<file path="src/rtl/if_id_pkg.sv">
// Shared types and defaults for the IF/ID pipeline register.
package if_id_pkg;

    localparam int unsigned INSTR_W_DEF = 32;
    localparam int unsigned PC_W_DEF    = 10;
    localparam int unsigned PC_ADJ_DEF  = 1;
    localparam int unsigned CNT_W_DEF   = 16;

    // One buffer slot at the default widths.
    typedef struct packed {
        logic                   valid;
        logic [INSTR_W_DEF-1:0] instr;
        logic [PC_W_DEF-1:0]    pc;
    } entry_t;

    // Buffer occupancy is exactly {skid.valid, main.valid}.
    typedef enum logic [1:0] {
        ST_EMPTY = 2'b00,
        ST_ONE   = 2'b01,
        ST_FULL  = 2'b11
    } buf_state_e;

endpackage

</file>
<file path="src/rtl/if_id_skid_sat_counter.sv">
// Saturating event counter with synchronous active-high reset.
module sat_counter #(
    parameter int unsigned CNT_W = 16
) (
    input  logic             clock,
    input  logic             reset,
    input  logic             inc,
    output logic [CNT_W-1:0] count
);

    logic [CNT_W-1:0] count_q;

    // NOTE: sequential state uses non-blocking assignments so every flop samples pre-edge values.
    always_ff @(posedge clock) begin
        if (reset) begin
            count_q <= '0;
        end else if (inc && (count_q != '1)) begin
            count_q <= count_q + CNT_W'(1);
        end
    end

    assign count = count_q;

endmodule

</file>
<file path="src/rtl/if_id_skid.sv">
// IF/ID pipeline register: valid/ready handshake with a two-entry skid buffer,
// flush, debug freeze, PC alignment and saturating flush/stall counters.
module if_id_skid
    import if_id_pkg::*;
#(
    parameter int unsigned INSTR_W = INSTR_W_DEF,
    parameter int unsigned PC_W    = PC_W_DEF,
    parameter int unsigned PC_ADJ  = PC_ADJ_DEF,
    parameter int unsigned CNT_W   = CNT_W_DEF
) (
    input  logic               clock,
    input  logic               reset,
    input  logic               enable,
    input  logic               flush,
    input  logic               in_valid,
    output logic               in_ready,
    input  logic [INSTR_W-1:0] instruc_in,
    input  logic [PC_W-1:0]    pc_in,
    output logic               out_valid,
    input  logic               out_ready,
    output logic [INSTR_W-1:0] instruc_out,
    output logic [PC_W-1:0]    pc_out,
    output logic [CNT_W-1:0]   flush_count,
    output logic [CNT_W-1:0]   stall_count
);

    typedef struct packed {
        logic               valid;
        logic [INSTR_W-1:0] instr;
        logic [PC_W-1:0]    pc;
    } slot_t;

    localparam logic [PC_W-1:0] PC_ADJ_V = PC_W'(PC_ADJ);

    slot_t      main_q, main_d;
    slot_t      skid_q, skid_d;
    slot_t      in_entry;
    buf_state_e state;
    logic       acc_in, acc_out;

    assign state    = buf_state_e'({skid_q.valid, main_q.valid});
    assign acc_in   = in_valid & in_ready & enable & ~flush;
    assign acc_out  = main_q.valid & out_ready & enable & ~flush;
    assign in_entry = '{valid: 1'b1, instr: instruc_in, pc: pc_in - PC_ADJ_V};

    // NOTE: every always_comb output gets a default first so no path can infer a latch.
    always_comb begin
        main_d = main_q;
        skid_d = skid_q;
        if (flush) begin
            main_d = '0;
            skid_d = '0;
        end else begin
            case (state)
                ST_EMPTY: if (acc_in) main_d = in_entry;
                ST_ONE: begin
                    if (acc_in && acc_out) main_d = in_entry;
                    else if (acc_in)       skid_d = in_entry;
                    else if (acc_out)      main_d = '0;
                end
                // in_ready is low while full, so draining never races an input beat.
                ST_FULL: begin
                    if (acc_out) begin
                        main_d = skid_q;
                        skid_d = '0;
                    end
                end
                default: ;
            endcase
        end
    end

    always_ff @(posedge clock) begin
        if (reset) begin
            main_q <= '0;
            skid_q <= '0;
        end else begin
            main_q <= main_d;
            skid_q <= skid_d;
        end
    end

    assign in_ready    = ~skid_q.valid;
    assign out_valid   = main_q.valid;
    assign instruc_out = main_q.instr & {INSTR_W{main_q.valid}};
    assign pc_out      = main_q.pc & {PC_W{main_q.valid}};

    sat_counter #(.CNT_W(CNT_W)) u_flush_cnt (
        .clock (clock),
        .reset (reset),
        .inc   (flush),
        .count (flush_count)
    );

    sat_counter #(.CNT_W(CNT_W)) u_stall_cnt (
        .clock (clock),
        .reset (reset),
        .inc   (main_q.valid & ~out_ready & enable),
        .count (stall_count)
    );

endmodule
</file>
<file path="config.mk">
export PLATFORM = asap7
export DESIGN_NAME = if_id_skid
export DESIGN_NICKNAME = d
export VERILOG_FILES = /design/src/rtl/if_id_pkg.sv /design/src/rtl/if_id_skid_sat_counter.sv /design/src/rtl/if_id_skid.sv
export SDC_FILE = /design/constraint.sdc
export NUM_CORES = 1
export LEC_CHECK = 0
export ABC_AREA = 0
export BUFFER_PORTS_ARGS = -buffer_cell BUFx2_ASAP7_75t_R
export CAP_MARGIN = 0
export CORE_AREA = 1 1 13.6 13.8
export CORNER = BC
export CTS_CLUSTER_DIAMETER = 15
export DETAILED_ROUTE_END_ITERATION = 16
export DIE_AREA = 0 0 14.6 14.8
export MAX_ROUTING_LAYER = M5
export PLACE_DENSITY = 0.86
export SETUP_SLACK_MARGIN = 5.0
export SLEW_MARGIN = 20
export SYNTH_ARGS = -nofsm -noshare
export SYNTH_HDL_FRONTEND = slang
export SYNTH_SLANG_ARGS = --single-unit
</file>
<file path="constraint.sdc">
# times in ps, capacitances in fF
create_clock -name clock -period 270 [get_ports clock]
set_clock_uncertainty 15 [all_clocks]
set_input_delay 54 -clock clock [delete_from_list [all_inputs] [get_ports clock]]
set_output_delay 54 -clock clock [all_outputs]
set_load 2 [all_outputs]
</file>
==> flow_summary.toml, run 1 <==
[run_status]
status = "finished, final reports clean"

[power_and_ir_drop]
p_total_mw = 1.529
p_per_area_mw_per_mm2 = 15250
p_leak_nw = 62.47
irDropWorstVdd_mv = 5.681

[layout]
final_common_cell = "BUFx2"
antenna_cells = 0
finalInstanceArea_sq_um = 100.2
drive_gt1_share_pct = 37.67
fin_cells = 901
fin_nets = 845
syn_to_final_growth_pct = 17.58
finish.utilization_pct = 63.05
layout_common_cells = "BUFx2 (126), INVx1 (125), DFFHQNx1 (117)"

[hold_path]
min-delay-start = "reset"
hold_class = "input port to register"
whs_path_depth = 3
holdPathEnd = "u_stall_cnt.count[15]$_SDFFE_PP0P_"

[route]
drt.antenna.violating_nets = 0
avgRoutedWirePerCell_um = 1.767
vias = 6232
drcViolationCount = 0
drt_iter0_drc = 209
first_pass_iters = 4
wl_mm = 1.592
via_per_inst = 6.917

[clocking]
h-tree-depth = 4
clk-insertion-delay-late_ps = 60
cts-root-buf = "BUFx4"
clockBufferDepth = 2
cts_buffers = 17
cts.clk_slew.worst_paths_ps = 10
cts_tree = "built"
cts_sinks = 118
post-cts-setup-buffers = 0

[worst_setup_path]
cp_data_arrival_time_ps = 187
cp_top_family = "flip-flops"
cp-start-kind = "register"
crit_fanout = 43
crit_chain = "BUFx10, NOR2x1, BUFx2"
reg2reg_depth = 5
crit_buf_inv = 2
crit_type = "register to output port"
reg2reg_to = "u_flush_cnt.count[13]$_SDFFE_PP0P_"
critPathSlowestCell = "DFFHQNx2"
slowest_delay_ps = 51
r2r_start = "u_flush_cnt.count[2]$_SDFFE_PP0P_"
rrSetupSlack_ps = 29
critPathRequiredTime_ps = 201
endpoint_kind = "output port"

[synth]
yosys.area.top_type = "DFFHQNx1"
syn_area_sq_um = 85.25
yosys.area.top_type_share_pct = 40.36
synth_cells = 688
synth_cell_types = 25
ys_top_cells_by_area = "DFFHQNx1 (40%), NOR2x1 (8.8%), AO221x1 (7.2%)"
syn_nets = 736
yosys_warnings = 1
synth_area_per_cell_sq_um = 0.1239
synth-seq-area-share_pct = 40.36
ys_ff_latch = 118

[sta]
setup_viol = 0
hold_slack_ps = 2.977
worst_slack_ps = 14.16
period_share_pct = 94.75
post-route-min-period_ps = 255.8
tightest_slew_ps = 108.0
slew_viol_final = 0
hold_violations = 0
rsz0062_at_grt = "false"
relSlewSlack_pct = 66.24
fin_setup_tns_ps = 0
max_freq_ghz = 3.909

[global_routing]
grt_pass1_vias = 5743
grt_use_m4_pct = 2.824
grt_usage_pct = 12.05
grt_pass1_wl_mm = 2.599
grt_util_m3_pct = 17.24
use_m2_pct = 21.05
overflow = 0
busiest_layer = "M2"
grt_max_degree = 44

[die]
pin_count = 124
die_x_um = 14.60
rows = 47
dieArea_sq_um = 216.1
initial_utilization_pct = 53.62
design.core.area_sq_um = 159.0
die_h_um = 14.80

[placed_design]
portBuffers = 123
place_area_sq_um = 94.96
dpl.hpwl_mm = 1.106
pre_cts_slack_ps = 25.22
place.gp.congestion = 0.5747
placed_cells = 871

[flow_run]
drv_cap = 0
[synth_stat cells]
master,number
NOR2x1,86
OA21x2,43
AOI211x1,1
OAI21x1,17
OR3x1,16
AOI21x1,4
AND3x1,52
AO21x1,5
INVx1,125
AO32x1,2
AND4x1,1
AO221x1,42
NAND2x1,10
XNOR2x2,14
AND2x2,14
OR2x2,8
BUFx2,50
OA211x2,52
XNOR2x1,1
NOR3x1,3
OR4x1,16
OR5x1,6
BUFx6f,1
DFFHQNx1,118
AND3x2,1
[tightest hold or removal path, cell delays in order]
cell and delay [ps]:
BUFx2 10, BUFx2 17, AOI21x1 7
[where the power goes]
part	switching (mW)	internal (mW)	total [mW]
Combinational	0.0456	0.0375	0.0831
Sequential	0.00555	0.671	0.677
Clock	0.258	0.510	0.769
Total	0.309	1.22	1.53
[sequential cells by signal, indices dropped and copies added, names as in the netlist]
| register | count |
|---|---|
| main_q | 42 |
| out_valid | 1 |
| skid_q | 43 |
| u_flush_cnt.count | 16 |
| u_stall_cnt.count | 16 |
[final cells by class]
type | instances | area, sq um
Clock buffer | 29 | 5.147
Inverter | 125 | 5.468
Tap cell | 94 | 2.741
Timing Repair Buffer | 141 | 10.82
Sequential cell | 118 | 34.42
Multi-Input combinational cell | 394 | 41.64
Fill cell | 801 | 58.74
[metal layers]
metal	wire length [um]	vias up
M4	159	98
M3	723	374
M5	96	0
M7	0	-
M1	-	2543
M2	613	3217
M6	0	0
[what timing repair did]
| action | CTS | global route |
|---|---|---|
| hold buffers | 1 | 0 |
| gates resized for setup | 0 | 2 |
| endpoints found under the setup margin | 0 | 30 |
| endpoints found under the hold margin | 3 | 0 |
[how the worst max path moves through the flow]
stage | end | slack, ps | from | cells after the start
floorplan | u_flush_cnt.count[13]$_SDFFE_PP0P_ | 34 | u_flush_cnt.count[1]$_SDFFE_PP0P_ | 6
global placement | u_flush_cnt.count[13]$_SDFFE_PP0P_ | 28 | u_flush_cnt.count[2]$_SDFFE_PP0P_ | 5
detailed placement | skid_q[24]$_SDFFE_PP0P_ | 25 | flush | 7
CTS | pc_out[6] | 9 | out_valid$_SDFFE_PP0P_ | 3
global route | instruc_out[21] | 8 | out_valid$_SDFFE_PP0P_ | 3
finish | instruc_out[24] | 14 | out_valid$_SDFFE_PP0P_ | 3
[kinds of logic (layout without fill, tap and decap cells)]
logic type,Yosys count,after routing,share of synthesized area [%]
compound gates,166,166,23.31
xor+xnor,15,15,2.839
flops,118,118,40.36
buf+inv,176,295,10.86
simple gates,213,213,22.63
(Power assumes the default switching activity.)
==> run 2: changes to the inputs <==
--- a/config.mk
+++ b/config.mk
@@ -13,6 +13,7 @@
 export CTS_CLUSTER_DIAMETER = 15
 export DETAILED_ROUTE_END_ITERATION = 16
 export DIE_AREA = 0 0 14.6 14.8
+export HOLD_SLACK_MARGIN = 6.0
 export MAX_ROUTING_LAYER = M5
 export PLACE_DENSITY = 0.86
 export SETUP_SLACK_MARGIN = 5.0
==> run 2 against run 1 <==
Global-route usage increased by 0.32 points. Critical path depth unchanged. Sequential power hardly changed. Worst setup slack better by 0.16 ps. Sequential share of layout area down 0.83 points. Clock power about the same. Power grew 0.72%. Register-to-register slack about the same. Wire length rose by 2.8%. Design area increased by 2.5%. Cell count grew 3.8%. Hold slack better by 9.3 ps. Critical path type unchanged. Highest routed layer unchanged.
==> flow_summary.toml, run 2 (synthesized netlist as in run 1, its figures left out) <==
[worst_setup_path]
rrSetupSlack_ps = 29
r2r_start = "u_flush_cnt.count[2]$_SDFFE_PP0P_"
crit_type = "register to output port"
reg2reg_depth = 5
endpoint_kind = "output port"
cp_data_arrival_time_ps = 187
crit_fanout = 43
cp-start-kind = "register"
reg2reg_to = "u_flush_cnt.count[13]$_SDFFE_PP0P_"
critPathRequiredTime_ps = 201

[placed_design]
portBuffers = 123
place_area_sq_um = 94.96
dpl.hpwl_mm = 1.106
place.gp.congestion = 0.5747

[hold_path]
min-delay-start = "pc_in[9]"
hold_class = "input port to register"
holdPathEnd = "skid_q[9]$_SDFFE_PP0P_"
whs_path_depth = 3

[clocking]
cts_tree = "built"
h-tree-depth = 4
cts.clk_slew.worst_paths_ps = 10
cts_buffers = 17
clockBufferDepth = 2
cts_sinks = 118
clk-insertion-delay-late_ps = 60
post-cts-setup-buffers = 0
cts-root-buf = "BUFx4"

[route]
drt.antenna.violating_nets = 0
first_pass_iters = 4
vias = 6423
drt-m2-wl_um = 632
drcViolationCount = 0
via_per_inst = 6.870
avgRoutedWirePerCell_um = 1.750
wl_m4_um = 152
drt_iter0_drc = 226
wl_m3_um = 757
wl_mm = 1.636

[sta]
period_share_pct = 94.69
hold_violations = 0
relSlewSlack_pct = 66.75
max_freq_ghz = 3.911
setup_viol = 0
slew_viol_final = 0
fin_setup_tns_ps = 0
rsz0062_at_grt = "false"
tightest_slew_ps = 106.4
post-route-min-period_ps = 255.7

[global_routing]
grt_max_degree = 44
grt_pass1_vias = 5904
grt_pass1_wl_mm = 2.665
grt_usage_pct = 12.37
overflow = 0

[power_and_ir_drop]
irDropWorstVdd_mv = 5.693
p_per_area_mw_per_mm2 = 14990
p_total_mw = 1.540
p_leak_nw = 63.95

[layout]
reg.largest.list = "skid_q x43, main_q x42"
finalInstanceArea_sq_um = 102.7
drive_gt1_share_pct = 40.19
fin_nets = 879
finish.utilization_pct = 64.61
regMostFlops = "skid_q"
layout_common_cells = "BUFx2 (160), INVx1 (125), DFFHQNx1 (117)"
antenna_cells = 0
largest_reg_flops = 43
final_common_cell = "BUFx2"
syn_to_final_growth_pct = 20.49

[die]
design.core.area_sq_um = 159.0
die_x_um = 14.60
rows = 47
dieArea_sq_um = 216.1
die_h_um = 14.80
pin_count = 124
initial_utilization_pct = 53.62

[run_status]
status = "finished, final reports clean"

[flow_run]
drv_cap = 0
-- run 2: cell types whose count changed in the layout (fill, tap and decap cells not counted) --
cell   before  now
BUFx2     126  160
-- run 2: what timing repair did --
item                                    CTS  global route
resized for setup                         0             2
endpoints found under the hold margin    35             1
hold buffers                             34             1
endpoints found under the setup margin    0            32
-- run 2: through the flow --
step / instances / setup WS, ps / hold slack (ps)
4_1_cts: 934 / 8.772 / 6.733
5_1_grt: 935 / 7.844 / 9.062
6_report: 935 / 14.33 / 12.23
2_1_floorplan: 688 / 34.24 / 22.13
3_3_place_gp: 871 / 27.95 / 23.46
3_5_place_dp: 871 / 25.22 / 23.59
-- run 2: worst max-delay path, stage by stage (launching register included) --
cell and delay, ps:
DFFHQNx2 52, BUFx10 32, NOR2x1 14, BUFx2 18
-- run 2: layout make-up --
cell class / instances / area (sq um)
flip-flops and latches: 118 / 34.42
multi-input cells: 394 / 41.64
fillers: 788 / 56.26
clock buffers: 29 / 5.147
well taps: 94 / 2.741
repair buffers: 175 / 13.30
inverters: 125 / 5.468
-- run 2: per-layer routing --
| layer | vias to the layer above | track usage, % | part of all wire, % |
|---|---|---|---|
| M7 | - | - | 0 |
| M6 | 0 | - | 0 |
| M5 | 0 | 4.384 | 5.7 |
| M4 | 104 | 2.787 | 9.3 |
| M3 | 370 | 18.09 | 46 |
| M2 | 3338 | 21.33 | 39 |
| M1 | 2611 | - | - |
-- run 2: report_power, final --
part / switching, mW / internal, mW
Combinational: 0.0487 / 0.0457
Sequential: 0.00559 / 0.671
Clock: 0.258 / 0.510
-- run 2: worst max path at each step --
stage | cells past startpoint | startpoint | endpoint | slack, ps
after global placement | 5 | u_flush_cnt.count[2]$_SDFFE_PP0P_ | u_flush_cnt.count[13]$_SDFFE_PP0P_ | 28
final | 3 | out_valid$_SDFFE_PP0P_ | instruc_out[31] | 14
after detailed placement | 7 | flush | skid_q[24]$_SDFFE_PP0P_ | 25
after floorplan | 6 | u_flush_cnt.count[1]$_SDFFE_PP0P_ | u_flush_cnt.count[13]$_SDFFE_PP0P_ | 34
after CTS | 3 | out_valid$_SDFFE_PP0P_ | pc_out[6] | 9
after global routing | 3 | out_valid$_SDFFE_PP0P_ | instruc_out[21] | 8
==> run 3: changes to the inputs <==
--- a/config.mk
+++ b/config.mk
@@ -8,14 +8,14 @@
 export ABC_AREA = 0
 export BUFFER_PORTS_ARGS = -buffer_cell BUFx2_ASAP7_75t_R
 export CAP_MARGIN = 0
-export CORE_AREA = 1 1 13.6 13.8
+export CORE_AREA = 1 1 14.1 14.3
 export CORNER = BC
 export CTS_CLUSTER_DIAMETER = 15
 export DETAILED_ROUTE_END_ITERATION = 16
-export DIE_AREA = 0 0 14.6 14.8
+export DIE_AREA = 0 0 15.1 15.3
 export HOLD_SLACK_MARGIN = 6.0
 export MAX_ROUTING_LAYER = M5
-export PLACE_DENSITY = 0.86
+export PLACE_DENSITY = 0.84
 export SETUP_SLACK_MARGIN = 5.0
 export SLEW_MARGIN = 20
 export SYNTH_ARGS = -nofsm -noshare
==> constraint.sdc (replaced) <==
# times in ps, capacitances in fF
create_clock -name clock -period 220 [get_ports clock]
set_clock_uncertainty 15 [all_clocks]
set_input_delay 44 -clock clock [delete_from_list [all_inputs] [get_ports clock]]
set_output_delay 44 -clock clock [all_outputs]
set_load 2 [all_outputs]
==> run 3 against run 2 <==
The flow now finishes with violations (setup timing). Highest routed layer unchanged. Sequential power is 22% higher. Wire length up 12%. Worst setup slack got worse by 28 ps. Register-to-register slack worse by 22 ps. Sequential cell count unchanged. Non-clock buffer count up 78. Power is 40% higher.
==> flow_summary.toml, run 3 (synthesized netlist as in run 1, its figures left out) <==
[run_status]
status = "complete, but fails checks"
violations = "setup timing"

[clocking]
cts-root-buf = "BUFx4"
cts.clk_slew.worst_paths_ps = 11
cts_tree = "built"
h-tree-depth = 4
cts_sinks = 118
clockBufferDepth = 2
clk-insertion-delay-late_ps = 61
cts_buffers = 17

[placed_design]
portBuffers = 123
dpl.hpwl_mm = 1.176
place.gp.congestion = 0.5914

[sta]
period_share_pct = 106.4
worst_slack_ps = -14.09
hold_violations = 0
max_freq_ghz = 4.272
hold_slack_ps = 8.432
tightest_slew_ps = 66.31
relSlewSlack_pct = 79.28
slew_viol_final = 0
setup_viol = 43
rsz0062_at_grt = "true"
post-route-min-period_ps = 234.1

[route]
wl_mm = 1.839
avgRoutedWirePerCell_um = 1.806
drt-m2-wl_um = 687
vias = 6870
wl_m4_um = 150
drt_iter0_drc = 237
drt.antenna.violating_nets = 0
first_pass_iters = 4
drcViolationCount = 0
via_per_inst = 6.749
wl_m3_um = 918

[die]
initial_utilization_pct = 50.34
pin_count = 124
dieArea_sq_um = 231.0
design.core.area_sq_um = 169.4
die_x_um = 15.10
die_h_um = 15.30
rows = 48

[global_routing]
grt_max_degree = 39
grt_pass1_wl_mm = 2.985
overflow = 0
grt_pass1_vias = 6631
grt_usage_pct = 12.76

[worst_setup_path]
endpoint_kind = "output port"
crit_fanout = 4
crit_type = "register to output port"
cp_top_family = "buffers and inverters"
critPathRequiredTime_ps = 161
critPathSlowestCell = "DFFHQNx2"
cpMostUsedCell = "BUFx3"
crit_chain = "BUFx4, BUFx3, NOR2x1, BUFx3"
cp-start-kind = "register"
cp_data_arrival_time_ps = 175
crit_buf_inv = 3
slowest_delay_ps = 49

[power_and_ir_drop]
p_leak_nw = 77.27
p_switching_mw = 0.4400
clockPowerShare_pct = 54.9
netSwitchingFraction_pct = 20.42
comb_power_share_pct = 6.7
p_per_area_mw_per_mm2 = 19090
seq_power_share_pct = 38.5
p_int_mw = 1.715
p_total_mw = 2.155
irDropWorstVdd_mv = 6.630

[layout]
finish.utilization_pct = 66.63
reg.largest.list = "skid_q x43, main_q x42"
antenna_cells = 0
syn_to_final_growth_pct = 32.38
final_common_cell = "BUFx2"
layout_common_cells = "BUFx2 (158), INVx1 (125), DFFHQNx1 (116)"
largest_reg_flops = 43
regMostFlops = "skid_q"
fillers = 801
drive_gt1_share_pct = 46.42
fin_nets = 957

[flow_run]
drv_cap = 0

[hold_path]
hold_class = "input port to register"
run 3: cell types whose count changed in the layout (fill, tap and decap cells not counted), sizes merged:
cell  delta
BUF     +76
INV      +5
run 3: what timing repair did:
action,4_1_cts,5_1_grt
cloned,2,2
hold endpoints to repair,39,0
pin swaps,3,8
setup endpoints to repair,46,48
setup buffers,8,1
hold buffers,68,0
resized for setup,36,19
run 3: cell type report:
type                            count  area [sq um]  area share (%)
Timing Repair Buffer              253         21.43           18.99
Tap cell                           96         2.799           2.481
Clock inverter                      5        0.3937          0.3488
Multi-Input combinational cell    394         42.06           37.27
Inverter                          125         5.468           4.845
Sequential cell                   118         34.44           30.52
Clock buffer                       27         6.255           5.543
run 3: metal layers:
layer / track usage (%) / part of all wire, % / vias up
M7: - / 0 / -
M3: 20.43 / 50 / 393
M1: - / - / 2771
M6: - / 0 / 0
M2: 20.80 / 37 / 3611
M4: 2.446 / 8.2 / 95
M5: 3.968 / 4.5 / 0
run 3: power by group through the flow:
stage / Sequential (mW) / Combinational (mW) / Clock [mW]
2_1_floorplan: 0.853 / 0.0692 / 0
3_3_place_gp: 0.853 / 0.110 / 0
3_5_place_dp: 0.853 / 0.110 / 0
4_1_cts: 0.829 / 0.141 / 1.19
5_1_grt: 0.829 / 0.149 / 1.22
6_report: 0.829 / 0.143 / 1.18
run 3: through the flow:
step	area [sq um]	instances	TNS, ps	setup WS (ps)
after global routing	112.8	1018	-849.7	-21.90
after floorplan	85.29	688	-38.89	-15.09
after CTS	111.8	1015	-476.7	-14.98
final	112.8	1018	-492.7	-14.09
after detailed placement	98.24	905	-19.15	-9.042
after global placement	98.24	905	-15.85	-7.849
run 3: path summary, 6_finish.rpt:
kind | from | to | slack, ps | cells after the start
max | out_valid$_SDFFE_PP0P_ | pc_out[8] | -14 | 4
min | instruc_in[10] | skid_q[20]$_SDFFE_PP0P_ | 8 | 4
max reg2reg | out_valid$_SDFFE_PP0P_ | main_q[29]$_SDFFE_PP0P_ | 7 | 6
min reg2reg | u_flush_cnt.count[15]$_SDFFE_PP0P_ | u_flush_cnt.count[15]$_SDFFE_PP0P_ | 25 | 1
run 3: worst min-delay path, cell delays in order:
cell and delay (ps):
BUFx2 11, BUFx2 13, AND3x1 11, OA21x2 16
